==> config.mk <==
export PLATFORM = asap7
export DESIGN_NAME = par_ser_tx
export DESIGN_NICKNAME = d
export VERILOG_FILES = /design/src/rtl/par_ser_tx.sv
export SDC_FILE = /design/constraint.sdc
export NUM_CORES = 1
export LEC_CHECK = 0
export BUFFER_PORTS_ARGS = -buffer_cell BUFx3_ASAP7_75t_R
export CAP_MARGIN = 20
export CORE_MARGIN = 1.5
export CORE_UTILIZATION = 30
export CORNER = WC
export CTS_CLUSTER_DIAMETER = 8
export DETAILED_ROUTE_END_ITERATION = 8
export GPL_TIMING_DRIVEN = 0
export PLACE_DENSITY = 0.54
export SLEW_MARGIN = 20
export SYNTH_ARGS = -nofsm -noshare
export SYNTH_HDL_FRONTEND = slang
export SYNTH_SLANG_ARGS = --single-unit
==> constraint.sdc <==
# times in ps, capacitances in fF
create_clock -name clk_32f -period 650 [get_ports clk_32f]
set_input_delay 32.5 -clock clk_32f [delete_from_list [all_inputs] [get_ports clk_32f]]
set_output_delay 32.5 -clock clk_32f [all_outputs]
set_load 1 [all_outputs]
==> src/rtl/par_ser_tx.sv <==
// Transmit-side parallel-to-serial stage: byte FIFO feeding an MSB-first shifter,
// preceded by SYNC_BCS comma bytes after reset and padded with IDLE_CHAR when idle.
module par_ser_tx #(
    parameter int         SYNC_BCS  = 4,
    parameter int         DEPTH     = 4,
    parameter logic [7:0] IDLE_CHAR = 8'hBC
) (
    input  logic       clk_32f,
    input  logic       reset,
    input  logic [7:0] data_in,
    input  logic       push,
    output logic       full,
    output logic       data_out,
    output logic       byte_start,
    output logic       data_flag,
    output logic       sync_done,
    output logic       overflow
);

    localparam int         AW           = (DEPTH > 1) ? $clog2(DEPTH) : 1;
    localparam logic [AW:0] DEPTH_C     = (AW + 1)'(DEPTH);
    localparam logic [AW:0] ONE_C       = (AW + 1)'(1);
    localparam logic [AW:0] ZERO_C      = (AW + 1)'(0);
    localparam logic [3:0] LAST_COMMA_C = 4'(SYNC_BCS - 1);

    typedef enum logic [0:0] {
        ST_SYNC = 1'b0,
        ST_RUN  = 1'b1
    } state_t;

    state_t        state_r;
    state_t        state_s;
    logic [2:0]    bit_cnt_r;
    logic [7:0]    shift_r;
    logic          byte_start_r;
    logic          data_flag_r;
    logic          sync_done_r;
    logic          full_r;
    logic          overflow_r;
    logic [3:0]    comma_cnt_r;
    logic [7:0]    fifo_mem_r [DEPTH];
    logic [AW-1:0] rd_ptr_r;
    logic [AW-1:0] wr_ptr_r;
    logic [AW:0]   count_r;

    logic          load_s;
    logic          pop_s;
    logic          push_ok_s;
    logic          flag_s;
    logic          comma_inc_s;
    logic [7:0]    byte_s;
    logic [AW:0]   count_s;

    // FSM state register
    always_ff @(posedge clk_32f or posedge reset) begin
        if (reset) begin
            state_r <= ST_SYNC;
        end else begin
            state_r <= state_s;
        end
    end

    // Next-state and byte selection; the pop decision uses pre-edge occupancy
    always_comb begin
        state_s     = state_r;
        byte_s      = IDLE_CHAR;
        flag_s      = 1'b0;
        pop_s       = 1'b0;
        comma_inc_s = 1'b0;
        load_s      = (bit_cnt_r == 3'd7);
        push_ok_s   = push & ~full_r;
        case (state_r)
            ST_SYNC: begin
                if (load_s) begin
                    comma_inc_s = 1'b1;
                    if (comma_cnt_r == LAST_COMMA_C) begin
                        state_s = ST_RUN;
                    end else begin
                        state_s = ST_SYNC;
                    end
                end else begin
                    state_s = ST_SYNC;
                end
            end
            ST_RUN: begin
                if (load_s && (count_r != ZERO_C)) begin
                    pop_s  = 1'b1;
                    byte_s = fifo_mem_r[rd_ptr_r];
                    flag_s = 1'b1;
                end else begin
                    byte_s = IDLE_CHAR;
                    flag_s = 1'b0;
                end
            end
            default: begin
                state_s = ST_SYNC;
            end
        endcase
    end

    // Occupancy after this edge's push/pop
    always_comb begin
        count_s = count_r;
        case ({push_ok_s, pop_s})
            2'b10:   count_s = count_r + ONE_C;
            2'b01:   count_s = count_r - ONE_C;
            default: count_s = count_r;
        endcase
    end

    // Bit framing, shifter and per-slot output flags
    always_ff @(posedge clk_32f or posedge reset) begin
        if (reset) begin
            bit_cnt_r    <= 3'd7;
            shift_r      <= 8'h00;
            byte_start_r <= 1'b0;
            data_flag_r  <= 1'b0;
            sync_done_r  <= 1'b0;
            comma_cnt_r  <= 4'd0;
        end else begin
            bit_cnt_r    <= bit_cnt_r + 3'd1;
            byte_start_r <= load_s;
            if (load_s) begin
                shift_r     <= byte_s;
                data_flag_r <= flag_s;
            end else begin
                shift_r     <= {shift_r[6:0], 1'b0};
            end
            if (comma_inc_s) begin
                comma_cnt_r <= comma_cnt_r + 4'd1;
            end
            if (load_s && (state_r == ST_RUN)) begin
                sync_done_r <= 1'b1;
            end
        end
    end

    // FIFO pointers, occupancy, full and sticky overflow
    always_ff @(posedge clk_32f or posedge reset) begin
        if (reset) begin
            rd_ptr_r   <= '0;
            wr_ptr_r   <= '0;
            count_r    <= ZERO_C;
            full_r     <= 1'b0;
            overflow_r <= 1'b0;
        end else begin
            if (push_ok_s) begin
                wr_ptr_r <= wr_ptr_r + AW'(1);
            end
            if (pop_s) begin
                rd_ptr_r <= rd_ptr_r + AW'(1);
            end
            if (push && full_r) begin
                overflow_r <= 1'b1;
            end
            count_r <= count_s;
            full_r  <= (count_s == DEPTH_C);
        end
    end

    // FIFO storage; contents are don't-care while the pointers say empty
    always_ff @(posedge clk_32f) begin
        if (push_ok_s) begin
            fifo_mem_r[wr_ptr_r] <= data_in;
        end
    end

    assign data_out   = shift_r[7];
    assign byte_start = byte_start_r;
    assign data_flag  = data_flag_r;
    assign sync_done  = sync_done_r;
    assign full       = full_r;
    assign overflow   = overflow_r;

endmodule
==> asap7_excerpts/config.mk <==
# From asap7/config.mk (excerpt)
# The design's config.mk overrides what is set with ?=.
export DONT_USE_CELLS          = *x1p*_ASAP7* *xp*_ASAP7*
export DONT_USE_CELLS          += SDF* ICG*
export IO_PLACER_H             ?= M4
export IO_PLACER_V             ?= M5
export MIN_ROUTING_LAYER       ?= M2
export MIN_CLK_ROUTING_LAYER   ?= M4
export MAX_ROUTING_LAYER       ?= M7
==> asap7_excerpts/tech.lef <==
# From asap7/lef/asap7_tech_1x_201209.lef (excerpt)
LAYER M2
  TYPE ROUTING ;
  DIRECTION HORIZONTAL ;
  WIDTH 0.018 ;
  PITCH 0.045 0.036 ;
END M2
LAYER M3
  TYPE ROUTING ;
  DIRECTION VERTICAL ;
  PITCH 0.036 ;
  WIDTH 0.018 ;
END M3
LAYER M4
  TYPE ROUTING ;
  DIRECTION HORIZONTAL ;
  PITCH 0.048 ;
  WIDTH 0.024 ;
END M4
LAYER M5
  TYPE ROUTING ;
  DIRECTION VERTICAL ;
  PITCH 0.048 ;
  WIDTH 0.024 ;
END M5
LAYER M6
  TYPE ROUTING ;
  DIRECTION HORIZONTAL ;
  PITCH 0.064 ;
  WIDTH 0.032 ;
END M6
LAYER M7
  TYPE ROUTING ;
  DIRECTION VERTICAL ;
  PITCH 0.064 ;
  WIDTH 0.032 ;
  TYPE ROUTING ;
  DIRECTION VERTICAL ;
END M7
# From asap7/lef/asap7sc7p5t_28_R_1x_220121a.lef (excerpt)
SITE asap7sc7p5t
  CLASS CORE ;
  SIZE 0.054 BY 0.270 ;
END asap7sc7p5t
==> asap7_excerpts/setRC.tcl <==
# From asap7/setRC.tcl (excerpt)
# kohm/um and fF/um, for estimates until the routed wires are extracted.
set_layer_rc -layer M2 -resistance 4.62311E-02 -capacitance 1.84542E-01
set_layer_rc -layer M3 -resistance 3.63251E-02 -capacitance 1.53955E-01
set_layer_rc -layer M4 -resistance 2.03083E-02 -capacitance 1.89434E-01
set_layer_rc -layer M5 -resistance 1.93005E-02 -capacitance 1.71593E-01
set_layer_rc -layer M6 -resistance 1.18619E-02 -capacitance 1.76146E-01
set_layer_rc -layer M7 -resistance 1.25311E-02 -capacitance 1.47030E-01
set_wire_rc -signal -resistance 3.23151E-02 -capacitance 1.73323E-01
set_wire_rc -clock -resistance 5.13971E-02 -capacitance 1.44549E-01
==> asap7_excerpts/cells.lib <==
/* Excerpt of the cell library that the flow read, with its values unchanged. Cells: for some kinds
   of gate, the type with the most instances after synthesis (run 1). Some cells of the worst setup
   path after layout (run 1) are included. Some of that path's arcs have their delay table, with
   only the index points near the path's slews and loads. Where several tables fit an arc's edges,
   the slowest sets its delay; tables that set no delay on this path are left out. Further tables
   are examples, with their first few index points only. Units and nominal conditions, the same in
   each file, are given once. Other cells, attributes and tables are omitted. */
/* asap7/lib/NLDM/asap7sc7p5t_INVBUF_RVT_SS_nldm_220122.lib.gz */
library (asap7sc7p5t_INVBUF_RVT_SS_nldm_211120) {
  delay_model : table_lookup;
  capacitive_load_unit (1,ff);
  leakage_power_unit : "1pW";
  time_unit : "1ps";
  voltage_unit : "1V";
  nom_temperature : 100;
  nom_voltage : 0.63;
  operating_conditions (PVT_0P63V_100C) {
    process : 1;
    temperature : 100;
    voltage : 0.63;
  }
  lu_table_template (delay_template_7x7_x1) {
    variable_1 : input_net_transition;
    variable_2 : total_output_net_capacitance;
  }
  cell (BUFx6f_ASAP7_75t_R) {
    area : 0.1458;
    pin (Y) {
      direction : output;
      function : "A";
      timing () {
        related_pin : "A";
        timing_sense : positive_unate;
        timing_type : combinational;
        cell_fall (delay_template_7x7_x1) {
          index_1 ("20, 40, 80");
          index_2 ("2.88, 5.76");
          values ( \
            "28.8082, 32.1925", \
            "35.6888, 39.0962", \
            "45.8207, 49.4843" \
          );
        }
      }
    }
    pin (A) {
      direction : input;
      capacitance : 1.11924;
    }
  }
  cell (INVx1_ASAP7_75t_R) {
    area : 0.04374;
    leakage_power () {
      value : 707.158;
    }
    pin (Y) {
      direction : output;
      function : "!A";
    }
    pin (A) {
      direction : input;
      capacitance : 0.578766;
    }
  }
}
/* asap7/lib/NLDM/asap7sc7p5t_OA_RVT_SS_nldm_211120.lib.gz */
library (asap7sc7p5t_OA_RVT_SS_nldm_211120) {
  cell (OA21x2_ASAP7_75t_R) {
    area : 0.10206;
    leakage_power () {
      value : 2495.68;
    }
    pin (Y) {
      direction : output;
      function : "(A1 * B) + (A2 * B)";
    }
    pin (A1) {
      direction : input;
      capacitance : 0.513005;
    }
    pin (A2) {
      direction : input;
      capacitance : 0.542924;
    }
    pin (B) {
      direction : input;
      capacitance : 0.531608;
    }
  }
}
/* asap7/lib/NLDM/asap7sc7p5t_SEQ_RVT_SS_nldm_220123.lib */
library (asap7sc7p5t_SEQ_RVT_SS_nldm_220123) {
  lu_table_template (delay_template_7x7) {
    variable_1 : input_net_transition;
    variable_2 : total_output_net_capacitance;
  }
  power_lut_template (passive_power_template_7x1) {
    variable_1 : input_transition_time;
  }
  cell (DFFASRHQNx1_ASAP7_75t_R) {
    area : 0.37908;
    pin (QN) {
      direction : output;
      function : "IQN";
      timing () {
        related_pin : "CLK";
        timing_sense : non_unate;
        timing_type : rising_edge;
        cell_fall (delay_template_7x7) {
          index_1 ("10, 20, 40");
          index_2 ("1.44, 2.88, 5.76");
          values ( \
            "91.5516, 105.75, 126.286", \
            "95.2297, 109.433, 129.978", \
            "102.134, 116.347, 136.878" \
          );
        }
      }
    }
    pin (CLK) {
      direction : input;
      capacitance : 0.433982;
    }
    pin (D) {
      direction : input;
      capacitance : 0.527811;
    }
    pin (RESETN) {
      direction : input;
      capacitance : 0.704025;
    }
    pin (SETN) {
      direction : input;
      capacitance : 1.02641;
    }
    ff (IQN,IQNN) {
      clear : "!SETN";
      clocked_on : "CLK";
      next_state : "!D";
      preset : "!RESETN";
    }
  }
  cell (DFFHQNx1_ASAP7_75t_R) {
    area : 0.2916;
    leakage_power () {
      value : 3148.24;
    }
    pin (QN) {
      direction : output;
      function : "IQN";
    }
    pin (CLK) {
      direction : input;
      capacitance : 0.446638;
      internal_power () {
        when : "(!D * !QN)";
        fall_power (passive_power_template_7x1) {
          index_1 ("5, 10, 20");
          values ( \
            "0.451302, 0.449199, 0.445102" \
          );
        }
      }
    }
    pin (D) {
      direction : input;
      capacitance : 0.524726;
    }
    ff (IQN,IQNN) {
      clocked_on : "CLK";
      next_state : "!D";
    }
  }
}
/* asap7/lib/NLDM/asap7sc7p5t_SIMPLE_RVT_SS_nldm_211120.lib.gz */
library (asap7sc7p5t_SIMPLE_RVT_SS_nldm_211120) {
  lu_table_template (delay_template_7x7_x1) {
    variable_1 : input_net_transition;
    variable_2 : total_output_net_capacitance;
  }
  cell (FAx1_ASAP7_75t_R) {
    area : 0.20412;
    pin (CON) {
      direction : output;
      function : "(!A * !B) + (!A * !CI) + (!B * !CI)";
      timing () {
        related_pin : "CI";
        timing_sense : negative_unate;
        timing_type : combinational;
        when : "(!A * B)";
        cell_rise (delay_template_7x7_x1) {
          index_1 ("10, 20");
          index_2 ("0.72, 1.44, 2.88");
          values ( \
            "29.31, 38.8267, 57.3897", \
            "32.0129, 41.5366, 60.1928" \
          );
        }
      }
    }
    pin (SN) {
      direction : output;
      function : "(A * B * !CI) + (A * !B * CI) + (!A * B * CI) + (!A * !B * !CI)";
    }
    pin (A) {
      direction : input;
      capacitance : 1.68142;
    }
    pin (B) {
      direction : input;
      capacitance : 1.83977;
    }
    pin (CI) {
      direction : input;
      capacitance : 1.3961;
    }
  }
  cell (NAND2x1_ASAP7_75t_R) {
    area : 0.08748;
    leakage_power () {
      value : 1019.9;
    }
    pin (Y) {
      direction : output;
      function : "(!A) + (!B)";
    }
    pin (A) {
      direction : input;
      capacitance : 0.924899;
    }
    pin (B) {
      direction : input;
      capacitance : 0.924444;
    }
  }
  cell (NOR2x1_ASAP7_75t_R) {
    area : 0.08748;
    pin (Y) {
      direction : output;
      function : "(!A * !B)";
      timing () {
        related_pin : "B";
        timing_sense : negative_unate;
        timing_type : combinational;
        cell_rise (delay_template_7x7_x1) {
          index_1 ("20, 40");
          index_2 ("0.72, 1.44, 2.88");
          values ( \
            "16.5138, 21.2471, 30.6211", \
            "20.4932, 26.8619, 36.9603" \
          );
        }
      }
    }
    pin (A) {
      direction : input;
      capacitance : 0.940205;
    }
    pin (B) {
      direction : input;
      capacitance : 0.955654;
    }
  }
  cell (OR3x1_ASAP7_75t_R) {
    area : 0.08748;
    pin (Y) {
      direction : output;
      function : "(A) + (B) + (C)";
      timing () {
        related_pin : "C";
        timing_sense : positive_unate;
        timing_type : combinational;
        cell_rise (delay_template_7x7_x1) {
          index_1 ("10, 20, 40");
          index_2 ("0.72, 1.44");
          values ( \
            "22.3247, 27.2784", \
            "25.8415, 30.7887", \
            "31.9927, 36.9696" \
          );
        }
      }
    }
    pin (A) {
      direction : input;
      capacitance : 0.549179;
    }
    pin (B) {
      direction : input;
      capacitance : 0.510903;
    }
    pin (C) {
      direction : input;
      capacitance : 0.511424;
    }
  }
}
Yosys cells after proc, flatten, opt, wreduce, memory -nomap -nowiden
Memory sizes are Yosys's and may differ from the RTL's.
Cells that the tools add are included.
- memory bits (writable): 32
- logic and storage cells: 43
- memories kept: 1
- bits in registers: 28
- memories (memory ; words ; bits a word ; rd ports ; clocked after Yosys merged registers in ; wr ports ; RTL line ; source):
    fifo_mem_r ; 4 ; 8 ; 1 ; 0 ; 1 ; 41 ; logic [7:0] fifo_mem_r [DEPTH];
- equal/unequal tests: 5
- bitwise logic cells: 2
- reductions and logical operators: 4
- multiplexer cells: 13
- add/subtract/negate cells: 6
- operators with widths (cell ; number):
    $mux W8 ; 3
    $mux W1 ; 9
    $add A3 B1 Y3 const B ; 2
    $eq A3 B3 Y1 const B ; 2
    $pmux W3 S2 ; 1
    $add A2 B1 Y2 const B ; 2
    $add A4 B1 Y4 const B ; 1
    $eq A4 B2 Y1 const B ; 1
    $logic_and A1 B1 Y1 ; 3
    $reduce_bool A3 Y1 ; 1
    $sub A3 B1 Y3 const B ; 1
    $eq A2 B1 Y1 const B ; 1
    $eq A2 B2 Y1 const B ; 1
    $and A1 B1 Y1 ; 1
    $not A1 Y1 ; 1

Longest topological paths before layout
Gate-level depths: netlist (run 1).
- depth in word-level cells: 7
- depth in mapped cells: 8
- gate-level depth less buffers: 7

Least setup slack after synthesis (run 1)
No wires, ideal clock.
- kind: register to register
- start point: reg bit_cnt_r[0]
- end point: reg full_r (netlist: full)
- required time: 616.0 ps
- buffers on the path: 1
- data arrival time: 492.5 ps
- stages on the path, launching flop included: 8
- clock period less this slack: 526.6 ps
- path slack: 123.4 ps
- setup time: 34.0 ps
- path through: DFFASRHQNx1 -> OR4x2 -> OR3x1 -> BUFx6f -> FAx1 -> OR4x1 -> NOR2x1 -> OR3x1
- longest elaborated chain between the ends: 7
- elaborated cells on any way between the ends: 8
- classes of those cells: 4 x eq/ne; 3 x mux; 1 x reduce/logical
- ends and longest elaborated chain (what ; RTL line ; source):
    start, declared ; 33 ; logic [2:0] bit_cnt_r;
    start signal, assigned ; 121 ; bit_cnt_r <= bit_cnt_r + 3'd1;
    $eq A3 B3 Y1 * ; 70 ; load_s = (bit_cnt_r == 3'd7);
    $logic_and A1 B1 Y1 * ; 86 ; if (load_s && (count_r != ZERO_C)) begin
    $mux W1 * ; 86 ;
    $mux W1 * ; 72 ; case (state_r)
    $eq A2 B1 Y1 or $eq A2 B2 Y1 (tied branches) ; 104 ; case ({push_ok_s, pop_s})
    $pmux W3 S2 * ; 104 ;
    $eq A3 B3 Y1 * ; 157 ; full_r <= (count_s == DEPTH_C);
    end signal, assigned ; 157 ;
    end, declared ; 38 ; logic full_r;
Every way passes the cells marked *; elsewhere a longest branch is shown, timed or not.
A chain may end at the register's enable or synchronous reset.

Final worst setup path (run 1)
Ends and elaborated chain as after synthesis.

Use of the excerpt's cells after synthesis (run 1)
- instances and area (cell type ; number ; area (um^2)):
    NAND2x1 ; 39 ; 3.412
    INVx1 ; 34 ; 1.487
    DFFHQNx1 ; 32 ; 9.331
    DFFASRHQNx1 ; 28 ; 10.614
    OA21x2 ; 25 ; 2.552
    NOR2x1 ; 20 ; 1.750
    OR3x1 ; 12 ; 1.050
    FAx1 ; 1 ; 0.204
    BUFx6f ; 1 ; 0.146
    other types (17) ; 79 ; 8.179
    total ; 271 ; 38.724

Worst setup path after layout (run 1), arc by arc
With extracted wires. A load is pins plus wire; the timer also models wire resistance, so a delay can differ from the table's value at that load.
- kind: register to register
- clock arrival at the launching flip-flop: 88.0 ps
- arcs (cell type ; pins ; edges ; wire delay to the input (ps) ; input transition (ps) ; output load (fF) ; cell delay (ps) ; output arrival (ps)):
    DFFASRHQNx1 ; CLK->QN ; rise->fall ; 0.0 ; 30.3 ; 3.37 ; 116.4 ; 204.4
    OR4x2 ; C->Y ; fall->fall ; 0.3 ; 65.8 ; 5.18 ; 96.3 ; 301.0
    OR3x1 ; B->Y ; fall->fall ; 0.7 ; 49.7 ; 1.15 ; 55.1 ; 356.8
    BUFx6f ; A->Y ; fall->fall ; 0.1 ; 23.5 ; 4.44 ; 31.7 ; 388.6
    FAx1 ; CI->CON ; fall->rise ; 0.4 ; 15.3 ; 2.62 ; 55.4 ; 444.4
    FAx1 ; CON->SN ; rise->fall ; 0.0 ; 111.4 ; 2.31 ; 55.0 ; 499.4
    OR4x1 ; B->Y ; fall->fall ; 0.1 ; 115.2 ; 1.05 ; 76.1 ; 575.7
    NOR2x1 ; B->Y ; fall->rise ; 0.1 ; 27.8 ; 0.55 ; 16.8 ; 592.5
    OR3x1 ; C->Y ; rise->rise ; 0.0 ; 25.9 ; 0.60 ; 26.8 ; 619.4
- data arrival time: 619.4 ps
- required time: 709.9 ps
- path slack: 90.5 ps

==> impl_summary.md, run 1 <==
Status
The run finished with clean final reports.

Timing
For this run, the top clock speed supported by timing is 1790 MHz. Setup repair after global routing left no endpoint under its margin. At the pin with the least slew margin, the transition time is 130 ps. The summed negative setup slack over all endpoints is 0 ps. Setup violations remaining at the end of the flow were counted as 0. The total count of hold-check failures in the final report came to 0. On the final layout, the worst clock skew is 6.29 ps.

The total count of max-transition violations in the final report was 0. The minimum setup slack in the final design is 90.5 ps. The worst-case headroom to the max-slew limit is between 50% and 60%. The clock period could shrink to 559 ps. The post-route clock period utilization is roughly 86%.

Logic synthesis
Summing the areas of all compound-gate instances in the mapped netlist gives 17.1% of the synthesized area. The area share of the largest cell type after synthesis is between 20% and 30%. Of the total synthesized cell area, the portion taken by XOR and XNOR cells is 4.59%. The count of mapped cells out of synthesis is 271. Yosys attributes the largest share of cell area to DFFASRHQNx1_ASAP7_75t_R 27%, DFFHQNx1_ASAP7_75t_R 24%, NAND2x1_ASAP7_75t_R 8.8%, OA21x2_ASAP7_75t_R 6.6%, OA211x2_ASAP7_75t_R 4.8%. In the synthesized netlist the dominant register cell turns out to be DFFHQNx1_ASAP7_75t_R. The synthesized netlist devotes 19.5% of its cell area to simple gates. The main combinational cell family by area after synthesis is simple AND/OR/NAND/NOR gates. Of the synthesized area, sequential elements account for 51.5%. The mean cell area of the mapped netlist is 0.143 um^2.

Synthesis inferred 60 register bits. The library cell with the largest summed area after synthesis is DFFASRHQNx1_ASAP7_75t_R. The number of warnings printed during yosys synthesis is 1. The adder and majority cell fraction of the synthesized area is 0.527%. Of all flip-flops after synthesis, the portion carrying an async set or reset was 46.7%. The distinct cell type count after synthesis is 26. After synthesis the cells add up to 38.7 um^2.

Floorplanning
The floorplan step defined a die boundary enclosing 206 um^2. The area of the core region is 126 um^2. The die is 14.4 um wide. For this configuration, the core starts out at a cell density of roughly 30%. In this run the vertical extent of the chip is 14.4 um.

The floorplan has 41 rows. 17 I/O pins were placed.

Route
The number of DRC markers in iteration 0 is 42. The remaining number of nets flagged by the antenna check after routing is 0. The sum of routed wire length over all layers is 685 um. The remaining design rule violation count is 0.

The first detailed-routing pass ran for 2 iterations. The total via count after detailed routing is 2492. The via density per instance is 5.78. Dividing the detail-routed wire length by the instance count gives 1.59 um.

Global route
The remaining global-route overflow is 0. The global-route total usage across every layer is 4.17%. Entering global routing, the biggest net connects 17 pins.

The wire length of the first global-routing pass is 1090 um. The via count of the first global-routing pass was 2211.

Setup path
The master of the slowest instance on the critical path is DFFASRHQNx1_ASAP7_75t_R. The most numerous cell type found on the critical path is OR3x1_ASAP7_75t_R. STA classifies the critical path startpoint as a register. The critical setup path kind is register to register. Together, buffers and inverters on the worst path number 1. Walking the worst path, the cells encountered are OR4x2 -> OR3x1 -> BUFx6f -> FAx1 -> OR4x1 -> NOR2x1 -> OR3x1. The biggest fanout along the worst timing path is 6.

For the worst setup path, the data arrival time is 619 ps. On the critical path the largest part of the delay comes from simple AND/OR/NAND/NOR gates. The largest stage delay on the critical path is 116 ps.

The category of the worst setup path capture point is a register. Data on the critical path is required at its endpoint by 710 ps.

Finish
Cells fill 37.3% of the core in the end. Of the cells placed in the final design, the portion with a size suffix greater than 1 is 35.0%. After filler insertion, the fill cell instance count of the layout stands at 605.

The area occupied by registers is 19.9 um^2. Relative to the synthesized area, the layout overhead comes to 20.9%. The number of antenna diodes in the final layout is 0. The multi-input combinational cells in the finished layout cover a total of 16.2 um^2.

The final layout net count is 356.

Placed design
Once detailed placement completed, the half-perimeter wirelength came to 468 um. The count of buffers added on input and output ports is 16. The global placer's final weighted congestion is 0.508. Prior to clock tree synthesis, the placed netlist has a worst setup slack of 95.5 ps.

Pwr
Summed over all cells, the static leakage comes to 469 nW. The largest vdd supply drop is 0.00191 V. Summing internal, switching and leakage power gives approximately 0.36 mW. For this design the ratio of total power to cell area is ~7700 nW/um^2.

Clocking
The CTS sink count is 60. The maximum root-to-sink buffer count is 2. The clock input transition at the sequential cells of the worst setup and hold paths is 30 ps. The number of levels in the clock H-tree is 3. The CTS buffer count is 9.

The CTS root buffer is BUFx4_ASAP7_75t_R. The insertion delay of the later-clocked pin in the worst-skew pair is 90 ps. After clock tree synthesis, the setup repair step added 0 buffers. TritonCTS built the clock tree.

Min path
The type of the most critical hold path is primary input to register.

Run
The max-capacitance violation count is 0.
==> Yosys cell counts, types with 2 or more instances <==
library cell	count
INVx1_ASAP7_75t_R	34
OAI21x1_ASAP7_75t_R	2
XNOR2x2_ASAP7_75t_R	4
NOR2x1_ASAP7_75t_R	20
OA211x2_ASAP7_75t_R	16
DFFHQNx1_ASAP7_75t_R	32
BUFx2_ASAP7_75t_R	12
OR4x1_ASAP7_75t_R	3
AO21x1_ASAP7_75t_R	21
AND2x2_ASAP7_75t_R	2
NAND2x1_ASAP7_75t_R	39
AND3x1_ASAP7_75t_R	4
OA21x2_ASAP7_75t_R	25
OR3x1_ASAP7_75t_R	12
XOR2x2_ASAP7_75t_R	6
DFFASRHQNx1_ASAP7_75t_R	28
OR2x2_ASAP7_75t_R	2
==> per-layer routing <==
metal | vias up | track usage (%) | share of wire, % | wire [um]
M4 | 13 | 1.88 | 7.2 | 49
M6 | 0 | 0 | 0 | 0
M1 | 993 | - | - | -
M5 | 0 | 1.12 | 1.9 | 13
M7 | - | 0 | 0 | 0
M3 | 99 | 7.62 | 46 | 316
M2 | 1387 | 9.89 | 45 | 306
==> tightest hold or removal path, stage by stage <==
cell and delay [ps]:
BUFx2_ASAP7_75t_R 23, BUFx3_ASAP7_75t_R 28, AO21x1_ASAP7_75t_R 31
==> power by group <==
| group | switching [mW] | internal (mW) |
|---|---|---|
| combinational | 0.0575 | 0.0769 |
| clock | 0.0300 | 0.0300 |
| sequential | 0.0261 | 0.140 |
==> logic make-up after synthesis <==
| logic type | count (synthesis) |
|---|---|
| AND/OR/NAND/NOR | 85 |
| AO/OA/AOI/OAI | 65 |
| flip-flops | 60 |
| buffers and inverters | 48 |
| XOR/XNOR | 11 |
| adder cells (fa/ha/maj) | 1 |
| other | 1 |
==> registers in the layout, summed over array words and instances, names as in the netlist <==
signal,count
sync_done,1
state_r,1
full,1
wr_ptr_r,2
shift_r,8
data_flag,1
rd_ptr_r,2
comma_cnt_r,4
overflow,1
bit_cnt_r,3
fifo_mem_r,32
byte_start,1
count_r,3
==> stage by stage <==
stage / instance area (um^2) / hold WS [ps] / cells
floorplan: 39.9 / 42.4 / 298
global placement: 43.7 / 69.0 / 396
detailed placement: 43.9 / 62.9 / 397
CTS: 46.4 / 1.20 / 426
global route: 46.8 / 0.210 / 431
finish: 46.8 / 3.85 / 431
==> path summary, 6_finish.rpt <==
| path | start | to | slack, ps | depth (start not counted) |
|---|---|---|---|---|
| worst min-delay path | data_in[0] | fifo_mem_r[0][0] | 4 | 3 |
| max in group asynchronous | reset | bit_cnt_r[2] | 519 | 5 |
| min in group asynchronous | reset | overflow | 14 | 4 |
| worst min register to register | sync_done | sync_done | 80 | 1 |
| worst max-delay path | bit_cnt_r[0] | full | 91 | 7 |
| worst max register to register | bit_cnt_r[0] | full | 91 | 7 |
==> what timing repair did <==
action,CTS,global route
hold endpoints to repair,48,8
hold buffers,13,5
gates resized for setup,0,0
==> final cells by class <==
cell class | count | share of cell area [%]
clock buffers | 14 | 3.12
repair buffers | 35 | 6.23
clock inverters | 2 | 0.249
plain buffers | 13 | 2.18
well taps | 82 | 5.11
inverters | 35 | 3.33
multi-input cells | 162 | 34.5
tie cells | 28 | 2.62
flip-flops and latches | 60 | 42.6
==> layout by cell type, fill, tap and decap left out, drive strengths merged <==
cell       Yosys  final
INV           35     37
TIEHI          1     28
OAI21          2      2
XOR2           6      6
XNOR2          5      5
OA21          25     25
NAND2         39     39
AND2           2      2
OR2            2      2
OR3           12     12
BUF           13     62
OA22           1      1
AND5           1      1
DFFASRHQN     28     28
DFFHQN        32     32
OR4            4      4
AND4           1      1
AND3           4      4
OA211         16     16
FA             1      1
AO21          21     21
NOR2          20     20
No activity file was read; power rests on OpenSTA's default activity.
==> run 2: changes to the inputs <==
clock period = 700 ps   (was 650 ps; I/O delays follow)
==> run 2 against run 1 <==
- sequential power fell by 7%
- non-clock buffer count fell by 6
- cell count fell by 1.4%
- count of clock-buffer cells in the layout did not move
- global-route usage barely moved
- sequential share of layout area rose by 0.40 points
- total power fell by 7.3%
- final area fell by 0.93%
- core utilization fell by 0.35 points
- critical endpoint unchanged
- highest routed layer unchanged
==> impl_summary.md, run 2 (synthesis gave the netlist of run 1 again) <==
Timing
The final worst hold slack is 4.35 ps (+0.502 ps). The highest achievable clock rate is 1790 MHz (-0.12%). The final critical-path required period came to 560 ps (+0.664 ps). The final setup violation count is 0 (unchanged). The summed negative setup slack over all endpoints came to 0 ps (unchanged). Setup repair after global routing left no endpoint under its margin. The total count of max-transition violations in the final report is 0 (unchanged). The actual slew at the worst max-slew pin is 130 ps (-0.0000305 ps). The total count of hold-check failures in the final report was 0 (unchanged).

The worst-case headroom to the max-slew limit came to 59.2% (unchanged). The post-route clock period utilization is 80.0% (-6.1 points). The post-route clock skew is 6.21 ps (-0.0753 ps).

Floorplanning
The height of the die is 14.4 um (unchanged). The I/O pin count was 17 (unchanged). The x dimension of the die was 14.4 um (unchanged). The initial cell density of the core was 30.8% (unchanged).

The area enclosed by the die boundary is 206 um^2 (unchanged). The area of the core region is 126 um^2 (unchanged). The total number of placement rows is 41 (unchanged).

Min path
The source of the worst hold timing path is data_in[5]. The type of the most critical hold path is primary input to register.

Placed design
The global placer's final weighted congestion came to 0.508 (unchanged). The number of buffers inserted by port buffering was 16 (unchanged). The total half-perimeter wirelength after legalization and detailed placement came to 468 um (unchanged). The placed standard-cell area is 43.9 um^2 (unchanged).

Finish
The largest registers in the layout are fifo_mem_r x32, shift_r x8, comma_cnt_r x4. The final standard cell area without fillers came to 46.4 um^2 (-0.93%). Leaving out fill and tap cells, the most frequent cell in the layout is NAND2x1_ASAP7_75t_R. The fraction of layout instances using a drive strength above 1 is 33.8% (-1.1 points). The final layout net count is 350 (-1.7%).

The number of flip-flops under the largest register name is 32 (unchanged). The library cells used most frequently in the layout, excluding fill and tap cells, are 39 x NAND2x1_ASAP7_75t_R, 34 x INVx1_ASAP7_75t_R, 32 x DFFHQNx1_ASAP7_75t_R, 28 x DFFASRHQNx1_ASAP7_75t_R, 28 x TIEHIx1_ASAP7_75t_R. The count of antenna diodes in the layout was 0 (unchanged). The share of the core filled with cells in the final layout is 36.9% (-0.35 points). Relative to the synthesized area, the layout overhead comes to 19.7%. The register bank with the most flops is fifo_mem_r.

Route
The number of DRC markers in iteration 0 is 33 (-21%). The remaining number of nets flagged by the antenna check after routing was 0 (unchanged). The number of optimization iterations in the first detailed-route pass is 4 (+2). The mean routed wirelength per cell is 1.60 um (+0.67%). The total via count after detailed routing was 2451 (-1.6%). The via density per instance came to 5.77 (-0.26%). The sum of routed wire length over all layers came to 680 um (-0.73%).

The remaining design rule violation count was 0 (unchanged).

Global route
The remaining global-route overflow is 0 (unchanged). The via count of the first global-routing pass was 2207 (-0.18%). The global-route total usage across every layer is 4.16% (-0.010 points).

The maximum number of pins on one net before global-route repair is 17 (unchanged). The wire length of the first global-routing pass is 1090 um (-0.27%).

Clocking
The number of levels in the clock H-tree came to 3 (unchanged). The clock input transition at the sequential cells of the worst setup and hold paths is 32 ps (about the same). The CTS sink count is 60 (unchanged).

The number of buffers inserted to repair setup after CTS was 0 (unchanged). The TritonCTS clock tree is built. The CTS root buffer is BUFx4_ASAP7_75t_R.

The maximum root-to-sink buffer count is 2 (unchanged). The post-cts repair resize count is 0 (unchanged). The insertion delay of the later-clocked pin in the worst-skew pair came to 89 ps (about the same). The CTS buffer count came to 9 (unchanged).

Pwr
The switching share of total power is 31.4% (-0.041 points). The clock group share of total power is 16.6% (about the same). The final total power is 0.335 mW (-7.3%). The part of the total power dissipated in sequential elements is 46.2% (about the same). The cell-internal power is 0.229 mW (-7.3%). The areal power density over the cells is 7220 nW/um^2 (-6.4%).

The largest vdd supply drop came to 0.00182 V (-4.8%). The static leakage is 464 nW (-1.2%). The power dissipated by switching net loads is 0.105 mW (-7.4%).

The proportion of power drawn by combinational gates was 37.2% (about the same).

Setup path
STA classifies the critical path endpoint as a register. The critical path required time is 760 ps (+50 ps). The critical path goes through OR4x2 -> OR3x1 -> BUFx6f -> FAx1 -> OR4x1 -> NOR2x1 -> OR3x1.

Tracing the worst setup path back leads to its startpoint at bit_cnt_r[0]. The largest stage delay on the critical path is 116 ps (about the same). The biggest fanout along the worst timing path is 6 (unchanged). The critical path's top delay family is simple AND/OR/NAND/NOR gates.

By instance count, the cell type seen most on the critical path is OR3x1_ASAP7_75t_R. The critical setup path kind is register to register. The data arrival time of the worst path is 620 ps (about the same). The launch instance of the worst register-to-register path is bit_cnt_r[0]. The worst setup path is launched from a register. The buffers plus inverters on the worst setup path was 1 (unchanged).

The slowest stage of the critical path belongs to the cell DFFASRHQNx1_ASAP7_75t_R.

Status
The flow ran to the end, and the final reports show no timing, DRC or antenna violations.

Run
The max-capacitance violation count is 0 (unchanged).
-- run 2: cell count changes in the layout (fill, tap and decap cells not counted), sizes merged --
cell  delta
BUF      -6
-- run 2: path summary, 6_finish.rpt --
path / to / slack, ps / cells past startpoint
worst max-delay path: full / 140 / 7
worst min-delay path: fifo_mem_r[2][5] / 4 / 3
worst max register to register: full / 140 / 7
worst min register to register: sync_done / 80 / 1
max in group asynchronous: bit_cnt_r[2] / 567 / 5
min in group asynchronous: overflow / 17 / 4
-- run 2: worst reg2reg max path, delay by kind of cell (launching register included) --
family | cells | stage delay (ps)
buf+inv | 1 | 32
simple gates | 5 | 273
fa+ha+maj | 1 | 111
flops | 1 | 116
-- run 2: per-layer routing --
metal  global-route usage, %  up-vias  wire, um
M7                         0        -         0
M6                         0        0         0
M5                      1.12        0        13
M4                      1.88       10        51
M3                      7.59       98       311
M2                      9.88     1362       303
M1                         -      981         -
-- run 2: layout make-up --
cell class | instances | area [um^2]
fillers | 604 | 79.2
clock buffers | 14 | 1.46
plain buffers | 13 | 1.02
clock inverters | 2 | 0.117
well taps | 82 | 2.39
multi-input cells | 162 | 16.2
flip-flops and latches | 60 | 19.9
tie cells | 28 | 1.22
inverters | 35 | 1.56
repair buffers | 29 | 2.48
-- run 2: power groups by stage --
stage | sequential (mW) | combinational [mW] | clock, mW
2_1_floorplan | 0.154 | 0.109 | 0
3_3_place_gp | 0.157 | 0.123 | 0
3_5_place_dp | 0.157 | 0.124 | 0
4_1_cts | 0.155 | 0.125 | 0.0568
5_1_grt | 0.157 | 0.132 | 0.0595
6_report | 0.155 | 0.125 | 0.0556
-- run 2: through the flow --
| step | setup slack [ps] | std cells |
|---|---|---|
| 2_1_floorplan | 173 | 298 |
| 3_3_place_gp | 148 | 396 |
| 3_5_place_dp | 146 | 397 |
| 4_1_cts | 139 | 425 |
| 5_1_grt | 125 | 425 |
| 6_report | 140 | 425 |
-- run 2: what timing repair did --
action / CTS / global route
hold buffers: 12 / 0
setup endpoints to repair: 0 / 0
hold endpoints to repair: 48 / 0
==> run 3: changes to the inputs <==
ABC_AREA = 1   (was default)
clock period = 520 ps   (was 700 ps; I/O delays follow)
==> run 3 against run 2 <==
- sequential share of layout area fell by 2.4 points
- register-to-register slack got worse by 110 ps
- hold slack got worse by 0.83 ps
- total power rose by 34%
- combinational power rose by 33%
- area after synthesis rose by 2.8%
- non-clock buffer count rose by 16
- cell count rose by 2.6%
- critical path depth rose by 4
- maximum frequency rose by 14%
==> impl_summary.md, run 3 <==
Logic synthesis
The mean cell area of the mapped netlist is 0.153 um^2 (+6.7%). The most frequently used cell type in the post-synthesis netlist is AO21x1_ASAP7_75t_R. The count of mapped cells out of synthesis was 261 (-3.7%). The flip-flop and latch count after synthesis is 60 (unchanged).

The distinct cell type count after synthesis is 26 (unchanged). Sorting the synthesized cells by how often they occur yields 53 x AO21x1_ASAP7_75t_R, 32 x DFFHQNx1_ASAP7_75t_R, 28 x DFFASRHQNx1_ASAP7_75t_R. The portion of the post-synthesis area used by sequential elements is 50.1% (-1.4 points).

The dominant register cell in the synthesized netlist is DFFHQNx1_ASAP7_75t_R. The fraction of registers with async set/reset was 46.7% (unchanged). The number of warnings printed during yosys synthesis was 1 (unchanged). The biggest area contributor in the post-synthesis netlist is DFFASRHQNx1_ASAP7_75t_R. The synthesized cell area is 39.8 um^2 (+2.8%). Ranked by total cell area, the synthesized netlist is headed by DFFASRHQNx1_ASAP7_75t_R 27%, DFFHQNx1_ASAP7_75t_R 23%, AO21x1_ASAP7_75t_R 12%, NAND2x1_ASAP7_75t_R 4.8%, NOR2x1_ASAP7_75t_R 4.4%. The area share of the largest cell type after synthesis is 26.7% (-0.74 points).

Finish
The filler cell count in the final layout was 659 (+9.1%). Leaving out fill and tap cells, the most frequent cells in the layout are 53 x AO21x1_ASAP7_75t_R, 36 x BUFx2_ASAP7_75t_R, 32 x DFFHQNx1_ASAP7_75t_R, 28 x DFFASRHQNx1_ASAP7_75t_R, 28 x TIEHIx1_ASAP7_75t_R. The number of flip-flops under the largest register name is 32 (unchanged).

From synthesis to final layout, the design area changed by 23.4%. The share of the core filled with cells in the final layout is 37.7% (+0.74 points). The largest registers in the layout are fifo_mem_r x32, shift_r x8, comma_cnt_r x4. The fraction of layout instances using a drive strength above 1 is 34.9% (+1.1 points). The final layout net count is 359 (+2.6%). The leading cell type in the layout, fill and taps excluded is AO21x1_ASAP7_75t_R. The count of antenna diodes in the layout came to 0 (unchanged). The final standard cell area without fillers was 49.1 um^2 (+6.0%). The final standard cell count with taps included and fillers excluded came to 436 (+2.6%). Ranked by flip-flop count, first place goes to fifo_mem_r.

Route
The total via count after detailed routing is 2408 (-1.8%). The mean routed wirelength per cell is 1.59 um (-0.80%). The via density per instance is 5.52 (-4.2%). The number of DRC markers in iteration 0 is 30 (-9.1%). The sum of routed wire length over all layers came to 692 um (+1.8%). The number of optimization iterations in the first detailed-route pass is 2 (-2). The remaining number of nets flagged by the antenna check after routing is 0 (unchanged). The remaining design rule violation count came to 0 (unchanged).

Timing
The worst-case headroom to the max-slew limit is 66.2% (+7.0 points). The final setup violation count was 0 (unchanged). The post-route clock skew is 6.01 ps (-0.202 ps).

Setup repair after global routing left no endpoint under its margin. The minimum setup slack in the final design is 27.3 ps (-113 ps). The highest achievable clock rate is 2030 MHz (+14%). The post-route clock period utilization came to 94.7% (+15 points). The total count of max-transition violations in the final report is 0 (unchanged). The actual slew at the worst max-slew pin was 108 ps (-22.5 ps). The total count of hold-check failures in the final report was 0 (unchanged). The final critical-path required period is 493 ps (-67.5 ps).

Pwr
The final total power is 0.449 mW (+34%). The largest vdd supply drop was 0.00233 V (+28%). The areal power density over the cells is 9130 nW/um^2 (+27%).

The static leakage came to 521 nW (+12%).

Clocking
The clock input transition at the sequential cells of the worst setup and hold paths is 31 ps (about the same). The maximum root-to-sink buffer count came to 2 (unchanged). The CTS sink count came to 60 (unchanged). The number of levels in the clock H-tree came to 3 (unchanged).

TritonCTS built the clock tree. The post-cts repair resize count is 0 (unchanged). The CTS buffer count was 9 (unchanged).

The CTS root buffer is BUFx4_ASAP7_75t_R. The insertion delay of the later-clocked pin in the worst-skew pair is 90 ps (about the same).

Setup path
The critical path required time is 581 ps (-178 ps). STA classifies the critical path startpoint as a register. The data arrival time of the worst path is 554 ps (-66 ps). The setup slack of the most critical reg-to-reg path came to 27 ps (-113 ps). The capturing element of the worst setup path is full.

The biggest fanout along the worst timing path is 7 (+1). The critical path starts at state_r. The count of cells along the worst register-to-register path is 11 (+4). In this run the critical register-to-register path is captured at full. The category of the worst setup path capture point is a register. The launch instance of the worst register-to-register path is state_r. The critical path is of the register to register type.

Floorplanning
The x dimension of the die is 14.5 um (+1.1%). The initial cell density of the core is 30.5% (-0.33 points). The area enclosed by the die boundary is 211 um^2 (+2.2%). The area of the core region was 130 um^2 (+3.9%). The total number of placement rows was 42 (+2.4%). The height of the die is 14.5 um (+1.1%). The I/O pin count is 17 (unchanged).

Placed design
The total half-perimeter wirelength after legalization and detailed placement is 480 um (+2.6%). The placed standard-cell area is 45.1 um^2 (+2.6%). The global placer's final weighted congestion is 0.495 (-2.4%).

The worst setup slack after placement is -12.5 ps (-158 ps). The cell count after placement came to 389 (-2.0%). The number of buffers inserted by port buffering is 16 (unchanged).

Min path
In this run the worst hold path is classified as primary input to asynchronous set/reset pin.

Global route
The wire length of the first global-routing pass is 1160 um (+6.2%). The maximum number of pins on one net before global-route repair is 16 (-1). The via count of the first global-routing pass came to 2318 (+5.0%). The remaining global-route overflow is 0 (unchanged). The global-route total usage across every layer was 4.40% (+0.23 points).

Run
The max-capacitance violation count is 0 (unchanged).

Status
The run finished with clean final reports.
==> run 3: worst min-delay path by stage <==
stage,depth (start not counted),start,endpoint,slack (ps)
6_report,4,reset,full,4
4_1_cts,4,reset,full,3
5_1_grt,4,reset,full,2
3_5_place_dp,2,reset,count_r[1],54
2_1_floorplan,1,push,overflow,36
3_3_place_gp,2,push,overflow,61
==> run 3: where the power goes <==
part	switching [mW]	internal, mW	total (mW)
sequential	0.0265	0.172	0.198
clock	0.0384	0.0462	0.0846
combinational	0.0780	0.0875	0.166
==> run 3: cell type report <==
type                            instances  area, um^2  area share (%)
Clock buffer                           14        1.65            3.35
Sequential cell                        60        19.9            40.6
Inverter                               25        1.28            2.61
Tie cell                               28        1.22            2.49
Multi-Input combinational cell        165        17.7            36.1
Buffer                                 10       0.831            1.69
Tap cell                               84        2.45            4.99
Clock inverter                          2       0.175           0.356
Timing Repair Buffer                   48        3.86            7.86
==> run 3: kinds of logic (layout without fill, tap and decap cells) <==
kind of cell	Yosys count	count (layout)	share of synthesized area [%]
AOI/OAI and AO/OA	83	83	19.9
and+or+nand+nor	71	71	20.1
DFF	60	60	50.1
buffers and inverters	35	99	5.27
xor gates and xnor gates	10	10	4.03
adders and majority gates	1	1	0.513
other	1	28	0.110
==> run 3: repair_timing <==
action,CTS,global route
hold buffers,20,0
hold endpoints to repair,46,0
endpoints found under the setup margin,2,2
pin swaps,0,1
setup buffers,4,7
==> run 3: stage by stage <==
step	TNS [ps]	hold slack (ps)
2_1_floorplan	0	35.9
3_3_place_gp	-6.52	61.4
3_5_place_dp	-20.3	53.9
4_1_cts	0	2.69
5_1_grt	0	2.10
6_report	0	3.52
==> run 3: layer usage <==
| layer | vias to the layer above | global-route usage, % | routed length, um |
|---|---|---|---|
| M1 | 987 | - | - |
| M2 | 1336 | 9.56 | 300 |
| M3 | 68 | 8.64 | 335 |
| M4 | 17 | 1.78 | 37 |
| M5 | 0 | 1.46 | 19 |
| M6 | 0 | 0 | 0 |
| M7 | - | 0 | 0 |
==> run 3: worst max-delay path, cell delays in order (launching register included) <==
cell                     delay (ps)
DFFASRHQNx1_ASAP7_75t_R         120
INVx2_ASAP7_75t_R                37
NAND3x2_ASAP7_75t_R              29
NOR2x2_ASAP7_75t_R               42
NAND2x2_ASAP7_75t_R              29
FAx1_ASAP7_75t_R                 51
INVx1_ASAP7_75t_R                40
OAI21x1_ASAP7_75t_R              24
INVx1_ASAP7_75t_R                23
OAI21x1_ASAP7_75t_R              29
NAND2x2_ASAP7_75t_R              23
NOR2x2_ASAP7_75t_R               17
